### src/rtl/pot_cook_timer.sv
// pot_cook_timer: cooking/fire stage for the pot cells of the 8x13 play grid.
// On each cook step it walks every cell in row-major order. Raw pots move to
// cooked and then to on fire, counting down the per-cell timer as they go.
// Each changed cell is sent back to the grid owner as one write over a
// valid/ready port. Cells already on fire are counted in the scan's fire
// counter.
module pot_cook_timer #(
  parameter int FRAMES_PER_STEP = 30,
  parameter int COOK_STEPS      = 10,
  parameter int BURN_STEPS      = 8
) (
  input  logic                   clk_in,
  input  logic                   reset_n,
  input  logic                   frame_tick,
  input  logic [2:0]             game_state,
  input  logic [7:0][12:0][3:0]  object_grid,
  input  logic [7:0][12:0][3:0]  time_grid,
  output logic                   wr_valid,
  input  logic                   wr_ready,
  output logic [2:0]             wr_row,
  output logic [3:0]             wr_col,
  output logic [3:0]             wr_obj,
  output logic [3:0]             wr_time,
  output logic [3:0]             fire_count,
  output logic                   scan_overrun
);

  // Game state encodings
  localparam logic [2:0] GS_PLAY  = 3'd2;
  localparam logic [2:0] GS_PAUSE = 3'd3;

  // Cell object codes handled by this stage
  localparam logic [3:0] POT_RAW    = 4'd6;
  localparam logic [3:0] POT_COOKED = 4'd7;
  localparam logic [3:0] POT_FIRE   = 4'd8;

  // Timer value of a cell that has never been armed
  localparam logic [3:0] T_UNARMED = 4'hF;

  localparam logic [7:0] STEP_LAST = 8'(FRAMES_PER_STEP - 1);
  localparam logic [3:0] COOK_T    = 4'(COOK_STEPS);
  localparam logic [3:0] BURN_T    = 4'(BURN_STEPS);
  localparam logic [2:0] LAST_ROW  = 3'd7;
  localparam logic [3:0] LAST_COL  = 4'd12;

  typedef enum logic [2:0] {
    ST_IDLE,
    ST_SCAN,
    ST_EVAL,
    ST_WRITE,
    ST_DONE
  } state_t;

  state_t      state_reg, state_next;
  logic [7:0]  presc_reg, presc_next;
  logic [2:0]  row_reg, row_next;
  logic [3:0]  col_reg, col_next;
  logic [3:0]  fire_acc_reg, fire_acc_next;
  logic [3:0]  fire_count_reg, fire_count_next;
  logic        overrun_reg, overrun_next;
  logic        wr_valid_reg, wr_valid_next;
  logic [2:0]  wr_row_reg, wr_row_next;
  logic [3:0]  wr_col_reg, wr_col_next;
  logic [3:0]  wr_obj_reg, wr_obj_next;
  logic [3:0]  wr_time_reg, wr_time_next;

  logic        in_play;
  logic        cook_step;
  logic        last_cell;
  logic [2:0]  row_adv;
  logic [3:0]  col_adv;
  logic [3:0]  fire_acc_inc;

  logic [7:0][3:0] row_cell_obj;
  logic [7:0][3:0] row_cell_time;
  logic [3:0]  cell_obj;
  logic [3:0]  cell_time;

  logic        eval_write;
  logic        eval_fire;
  logic [3:0]  eval_obj;
  logic [3:0]  eval_time;

  assign in_play = (game_state == GS_PLAY);

  // Pick the current column out of every row, then the current row out of that
  genvar gi;
  generate
    for (gi = 0; gi < 8; gi++) begin : g_row_sel
      assign row_cell_obj[gi]  = object_grid[gi][col_reg];
      assign row_cell_time[gi] = time_grid[gi][col_reg];
    end
  endgenerate

  assign cell_obj  = row_cell_obj[row_reg];
  assign cell_time = row_cell_time[row_reg];

  // Row-major walk: the column wraps 12->0 and carries into the row
  assign last_cell    = (row_reg == LAST_ROW) && (col_reg == LAST_COL);
  assign col_adv      = (col_reg == LAST_COL) ? 4'd0 : col_reg + 4'd1;
  assign row_adv      = (col_reg == LAST_COL) ? row_reg + 3'd1 : row_reg;
  assign fire_acc_inc = (fire_acc_reg == 4'hF) ? 4'hF : fire_acc_reg + 4'd1;

  // Frame prescaler: counts ticks in PLAY, holds in PAUSE, clears otherwise
  always_comb begin
    presc_next = presc_reg;
    cook_step  = 1'b0;
    if (in_play) begin
      if (frame_tick) begin
        if (presc_reg == STEP_LAST) begin
          presc_next = '0;
          cook_step  = 1'b1;
        end else begin
          presc_next = presc_reg + 8'd1;
        end
      end
    end else if (game_state != GS_PAUSE) begin
      presc_next = '0;
    end
  end

  // Cooking rule for the cell under the scan pointer
  always_comb begin
    eval_write = 1'b0;
    eval_fire  = 1'b0;
    eval_obj   = cell_obj;
    eval_time  = cell_time;
    case (cell_obj)
      POT_RAW: begin
        eval_write = 1'b1;
        if (cell_time == T_UNARMED) begin
          eval_time = COOK_T;
        end else if (cell_time == 4'd0) begin
          eval_obj  = POT_COOKED;
          eval_time = BURN_T;
        end else begin
          eval_time = cell_time - 4'd1;
        end
      end
      POT_COOKED: begin
        eval_write = 1'b1;
        if (cell_time == T_UNARMED) begin
          eval_time = BURN_T;
        end else if (cell_time == 4'd0) begin
          eval_obj  = POT_FIRE;
          eval_time = T_UNARMED;
        end else begin
          eval_time = cell_time - 4'd1;
        end
      end
      POT_FIRE: begin
        eval_fire = 1'b1;
      end
      default: begin
      end
    endcase
  end

  // Scan FSM next-state and write-port outputs
  always_comb begin
    state_next      = state_reg;
    row_next        = row_reg;
    col_next        = col_reg;
    fire_acc_next   = fire_acc_reg;
    fire_count_next = fire_count_reg;
    wr_valid_next   = wr_valid_reg;
    wr_row_next     = wr_row_reg;
    wr_col_next     = wr_col_reg;
    wr_obj_next     = wr_obj_reg;
    wr_time_next    = wr_time_reg;
    // A step that lands while a scan is still busy is dropped and flagged
    overrun_next    = overrun_reg | (cook_step && (state_reg != ST_IDLE));

    case (state_reg)
      ST_IDLE: begin
        if (cook_step) begin
          state_next = ST_SCAN;
        end
      end

      ST_SCAN: begin
        row_next      = 3'd0;
        col_next      = 4'd0;
        fire_acc_next = 4'd0;
        state_next    = in_play ? ST_EVAL : ST_IDLE;
      end

      ST_EVAL: begin
        if (!in_play) begin
          // Left PLAY: remaining cells stay untouched, fire_count keeps old value
          state_next = ST_IDLE;
        end else if (eval_write) begin
          wr_valid_next = 1'b1;
          wr_row_next   = row_reg;
          wr_col_next   = col_reg;
          wr_obj_next   = eval_obj;
          wr_time_next  = eval_time;
          state_next    = ST_WRITE;
        end else begin
          if (eval_fire) begin
            fire_acc_next = fire_acc_inc;
          end
          if (last_cell) begin
            state_next = ST_DONE;
          end else begin
            row_next = row_adv;
            col_next = col_adv;
          end
        end
      end

      ST_WRITE: begin
        // Request is held unchanged until it is accepted
        if (wr_ready) begin
          wr_valid_next = 1'b0;
          if (!in_play) begin
            state_next = ST_IDLE;
          end else if (last_cell) begin
            state_next = ST_DONE;
          end else begin
            row_next   = row_adv;
            col_next   = col_adv;
            state_next = ST_EVAL;
          end
        end
      end

      ST_DONE: begin
        fire_count_next = fire_acc_reg;
        fire_acc_next   = 4'd0;
        state_next      = ST_IDLE;
      end

      default: begin
        state_next = ST_IDLE;
      end
    endcase
  end

  // State, prescaler and output registers
  always_ff @(posedge clk_in or negedge reset_n) begin
    if (!reset_n) begin
      state_reg      <= ST_IDLE;
      presc_reg      <= '0;
      row_reg        <= '0;
      col_reg        <= '0;
      fire_acc_reg   <= '0;
      fire_count_reg <= '0;
      overrun_reg    <= 1'b0;
      wr_valid_reg   <= 1'b0;
      wr_row_reg     <= '0;
      wr_col_reg     <= '0;
      wr_obj_reg     <= '0;
      wr_time_reg    <= '0;
    end else begin
      state_reg      <= state_next;
      presc_reg      <= presc_next;
      row_reg        <= row_next;
      col_reg        <= col_next;
      fire_acc_reg   <= fire_acc_next;
      fire_count_reg <= fire_count_next;
      overrun_reg    <= overrun_next;
      wr_valid_reg   <= wr_valid_next;
      wr_row_reg     <= wr_row_next;
      wr_col_reg     <= wr_col_next;
      wr_obj_reg     <= wr_obj_next;
      wr_time_reg    <= wr_time_next;
    end
  end

  assign wr_valid     = wr_valid_reg;
  assign wr_row       = wr_row_reg;
  assign wr_col       = wr_col_reg;
  assign wr_obj       = wr_obj_reg;
  assign wr_time      = wr_time_reg;
  assign fire_count   = fire_count_reg;
  assign scan_overrun = overrun_reg;

endmodule
### config.mk
export PLATFORM = ihp-sg13g2
export DESIGN_NAME = pot_cook_timer
export DESIGN_NICKNAME = d
export VERILOG_FILES = /design/src/rtl/pot_cook_timer.sv
export SDC_FILE = /design/constraint.sdc
export NUM_CORES = 1
export LEC_CHECK = 0
export BUFFER_PORTS_ARGS = -buffer_cell sg13g2_buf_2
export CAP_MARGIN = 20
export CELL_PAD_IN_SITES_DETAIL_PLACEMENT = 1
export CELL_PAD_IN_SITES_GLOBAL_PLACEMENT = 2
export CORE_ASPECT_RATIO = 2
export CORE_MARGIN = 20
export CORE_UTILIZATION = 25
export DETAILED_ROUTE_END_ITERATION = 10
export HOLD_SLACK_MARGIN = 0.03
export PLACE_DENSITY_LB_ADDON = 0.25
export SYNTH_ARGS = -nofsm -noshare
export SYNTH_HDL_FRONTEND = slang
export SYNTH_SLANG_ARGS = --single-unit
### constraint.sdc
create_clock -name clk_in -period 2.75 [get_ports clk_in]
set_input_delay 0.275 -clock clk_in [delete_from_list [all_inputs] [get_ports clk_in]]
set_output_delay 0.275 -clock clk_in [all_outputs]
set_load 0.01 [all_outputs]
Word-level counts from Yosys, hierarchy flattened
Cells that the tools add are included.

cells by class
  add/sub/neg operators = 5
  order comparisons = 2
  equality and inequality tests = 23
  multiplexer cells = 87
  bitwise logic cells = 1
  reductions and logical operators = 17

operators with widths
  operator             number
  $bmux 4 s4           16
  $mux 4               36
  $mux 3               13
  $mux 8               4
  $bmux 4 s3           2
  $pmux 4 s2           3
  $eq 4x4->1 const B   4
  $ne 2x2->1 const B   8
  $pmux 3 s4           1
  $pmux 4 s3           1
  $eq 3x2->1 const B   3
  $pmux 3 s3           1
  $add 4x1->4 const B  2
  $add 8x1->8 const B  1
  $eq 4x3->1 const B   2
  $eq 8x5->1 const B   1
  $mux 1               8
  $reduce_and 4->1     2
  $eq 3x3->1 const B   2
  $reduce_and 3->1     2
  $reduce_bool 2->1    3
  $reduce_bool 3->1    2
  $lt 4x5->1 const B   1
  $reduce_and 5->1     1
  other kinds (14)     16

storage, ports and cells
  bits in registers = 43
  input port bits = 839
  logic and storage cells = 147

Longest topological paths before layout
  depth in word-level cells = 10
  depth in mapped cells = 17
  gate-level depth less buffers = 10

Worst setup path after synthesis
No wires, ideal clock.

  path kind = register to register
  from = register col_reg[1]
  to = register col_reg[2]
  library setup time = 0.121 ns
  arrival time = 1.815 ns
  required time = 2.629 ns
  path slack = 0.814 ns
  stages on the path, launching flop included = 15
  buffers on the path = 5
  clock period less this slack = 1.936 ns
  cells stage by stage = dfrbpq_1 -> buf_16 -> buf_4 -> buf_4 -> mux2_1 -> a22oi_1 -> nand4_1 -> nand3_1 -> a21o_1 -> nand3_1 -> buf_4 -> o21ai_1 -> buf_4 -> mux2_1 -> or3_1

between the ends
  word-level cells in the longest chain between the ends = 9
  elaborated cells on any way between the ends = 34
  those cells by class = 1 x add/sub; 4 x eq/ne; 26 x mux; 3 x reduce/logical

ends and longest elaborated chain
  element                       RTL line  source
  start, declared               57        logic [3:0] col_reg, col_next;
  start signal, assigned        259       col_reg <= col_next;
  $bmux 4 s4                    90        assign row_cell_obj[gi] = object_grid[gi][col_reg];
  $mux 4 (not written as such)  90
  $bmux 4 s3                    95        assign cell_obj = row_cell_obj[row_reg];
  $mux 4 (not written as such)  95
  $eq 4x3->1                    128       case (cell_obj)
  $reduce_or 2->1 (no line)     n/a
  $mux 1                        128
  $ne 2x2->1 (no line)          n/a
  $reduce_and 5->1 (no line)    n/a

Parallel ways exist; a longest one is shown, timed or not. The select of a mux whose other input is x is not followed.
A chain may end at the register's enable or synchronous reset.

Final worst setup path
  from = register col_reg[2]
  to = register row_reg[0]

between the ends
  word-level cells in the longest chain between the ends = 9
  elaborated cells on any way between the ends = 33
  those cells by class = 4 x eq/ne; 26 x mux; 3 x reduce/logical

ends and longest elaborated chain
  element                       RTL line  source
  $bmux 4 s4                    90
  $mux 4 (not written as such)  90
  $bmux 4 s3                    95
  $mux 4 (not written as such)  95
  $eq 4x3->1                    128
  $reduce_or 2->1 (no line)     n/a
  $mux 1                        128
  $ne 2x2->1 (no line)          n/a
  $reduce_and 5->1 (no line)    n/a
  end signal, assigned          258       row_reg <= row_next;
  end, declared                 56        logic [2:0] row_reg, row_next;

Parallel ways exist; a longest one is shown, timed or not. The select of a mux whose other input is x is not followed.

==> impl_metrics.tcl <==
set metrics [dict create \
    critical_path.max_fanout 7 \
    place.gp.congestion 0.727 \
    grt_pass1_wl_um 140000 \
    num_rows 100 \
    reg2reg_from "col_reg[2]" \
    cp-endpoint "row_reg[0]" \
    h-tree-depth 3 \
    vdd.ir_drop.worst_uv 3250 \
    drc 0 \
    fin_worst_skew_ns 0.00367 \
    cts_tree "built" \
    drt_wl_total_um 107000 \
    power.density_mw_per_mm2 86.5 \
    diodes 0 \
    postRouteAntennaNets 0 \
    rsz0062_at_grt "no" \
    tap_cells 0 \
    hold_violations 0 \
    die_area_sq_mm 0.0975 \
    synth_top_cell_area_share_pct 25.1 \
    largest_register_ffs 8 \
    cts_root_buf "buf_16" \
    swShare_pct 20.2 \
    dr_total_vias 13100 \
    arrival_ns 2.63 \
    grt_use_total_pct 13.9 \
    yosysSeqAreaShare_pct 11.5 \
    clk_latency_ns 0.16 \
    crit_path_start "col_reg[2]" \
    final_common_cell "buf_2" \
    drv_fanout 0 \
    core-area_sq_mm 0.0720 \
    end_kind "register" \
    syn2layout_area_growth_pct 40.9 \
    worstPathRequired_ns 2.78 \
    synthTopCellsByArea "mux4_1 25%, mux2_1 16%, dfrbpq_1 12%" \
    min_path_type "reg2reg" \
    wl_per_cell_um 51.9 \
    power_switching_uw 450 \
    routed_via_density 6.36 \
    final_layout_size_suffix_gt1_share_pct 45.5 \
    layout_common_cells "902 x buf_2, 159 x mux2_1, 153 x buf_1" \
    finalSetupTns_ns 0 \
    grt-ovfl-total 0 \
    boundaryPins 860 \
    path_clk_slew_ns 0.02 \
    grt_pass1_vias 14000 \
    synthCells 1111 \
    critPathKind "reg2reg" \
    start_kind "register" \
    num-fill-cells 5422 \
    p_clk_share_pct 31.5 \
    grt_start_max_net_pins 9 \
    clock-sinks 43 \
    reg2reg_to "row_reg[0]" \
    p_leak_nw 2860 \
    yosys.area.top_type "mux4_1" \
    die_w_um 231 \
    pwr-share-seq_pct 37.5 \
    synth_area_sq_mm 0.0183 \
    comb_power_share_pct 31.0 \
    fin_total_pwr_mw 2.22 \
    reg2regPathDepth 13 \
    final_area_sq_mm 0.0257 \
    r2r_slack_ns 0.15 \
    slew_headroom_pct 74.3 \
    start_util_pct 25.3 \
    place_area_sq_mm 0.0252 \
    numCtsBuffers 9 \
    final_cells 2061 \
    finalNetCount 2897 \
    dpl.hpwl_um 96700 \
    ys_warn_count 1 \
    drv_slew 0 \
    port_buffers 859 \
    power.internal_mw 1.77 \
    synth.distinct_cells 38 \
    clk_path_buf_depth 2 \
    drt_iter0_drc 867 \
    placedCellCount 2044 \
    fin_crit_sh_pct 94.5 \
    max_freq_ghz 0.385 \
    cap_violations 0 \
    setup_viol 0 \
    antenna_found_initial 1 \
    ctsHoldBuffers 0 \
    ys.flop_type "dfrbpq_1" \
    period_needed_ns 2.60 \
    firstDrtPassIters 5 \
    max_slew.worst_pin.slew_ns 0.644 \
    die_h_um 422 \
    syn_nets 1950 \
    status "complete, no violations" \
    syn-mean-instance-area_sq_um 16.4 \
    ys_ff_latch 43 \
]
-- timing repair --
action	in CTS	in global routing
endpoints found under the setup margin	0	21
setup buffers	0	3
gates resized for setup	0	8
-- power by group through the flow --
stage	Combinational [mW]	Sequential, mW	Clock (mW)
global placement	0.668	0.840	0
finish	0.690	0.834	0.700
floorplan	0.204	0.840	0
detailed placement	0.681	0.840	0
CTS	0.685	0.834	0.702
global route	0.734	0.833	0.726
-- worst max-delay path, cell delays in order, from the launching register on --
cell and delay, ns:
dfrbpq_1 0.25, nand3b_1 0.57, buf_2 0.24, nand2b_1 0.10, nand4_1 0.07, a21oi_1 0.08, or3_1 0.20, a22oi_1 0.13
nand3_1 0.18, o21ai_1 0.18, buf_1 0.20, buf_1 0.14, o21ai_1 0.08, o21ai_1 0.05
-- cell type report --
| type | instances | area (sq um) | share of cell area (%) |
|---|---|---|---|
| inverter | 18 | 111 | 0.430 |
| sequential | 43 | 2110 | 8.20 |
| clock inverter | 5 | 27.2 | 0.106 |
| multi-input combinational | 917 | 13500 | 52.5 |
| timing repair buffer | 1069 | 9560 | 37.2 |
| clock buffer | 9 | 408 | 1.59 |
-- cell usage after synthesis, types with 4 or more instances --
cell	n
inv_1	13
o21ai_1	74
a21o_1	12
a21oi_1	48
buf_2	23
and2_1	24
nand2b_1	45
and3_1	7
a22oi_1	47
nor2b_1	21
nand3_1	75
buf_8	25
nor4_1	21
or3_1	4
nand3b_1	4
a221oi_1	24
nand2_1	88
dfrbpq_1	43
mux4_1	120
nand4_1	34
buf_16	22
buf_4	40
nor3_1	11
buf_1	23
xnor2_1	7
mux2_1	159
inv_2	4
or2_1	11
nor2_1	68
-- logic make-up (layout without fill, tap and decap cells) --
group,Yosys count,count (layout),share of synthesized area (%)
and+or+nand+nor,422,422,20.6
AOI/OAI and AO/OA,206,206,11.7
muxes,279,279,40.9
xor gates and xnor gates,10,10,0.795
buffers and inverters,151,1101,14.5
DFF,43,43,11.5
-- per-stage QoR --
stage | setup WS, ns | util, % | hold WS, ns
after CTS | 0.0548 | 35.6 | 0.287
after global placement | 0.0640 | 35.0 | 0.272
after global routing | 0.00820 | 35.7 | 0.303
final | 0.151 | 35.7 | 0.286
after floorplan | 0.814 | - | 0.282
after detailed placement | 0.0691 | 35.0 | 0.279
-- metal layers --
| layer | global-route usage (%) | routed length, um | vias to the layer above | part of all wire, % |
|---|---|---|---|---|
| Metal1 | - | - | 6312 | - |
| Metal3 | 23.3 | 50900 | 329 | 48 |
| Metal4 | 0.259 | 3330 | 0 | 3.1 |
| Metal2 | 33.2 | 52700 | 6476 | 49 |
| Metal5 | 0 | 0 | - | 0 |
-- worst min-delay path by stage --
stage	startpoint	end	cells past startpoint
floorplan	fire_acc_reg[3]	fire_acc_reg[3]	2
global placement	wr_col[1]	wr_col[1]	2
detailed placement	wr_col[1]	wr_col[1]	2
CTS	wr_col[1]	wr_col[1]	2
global route	wr_row[1]	wr_row[1]	2
finish	wr_time[0]	wr_time[0]	2
Note: power is estimated with default switching activity, not from simulation.
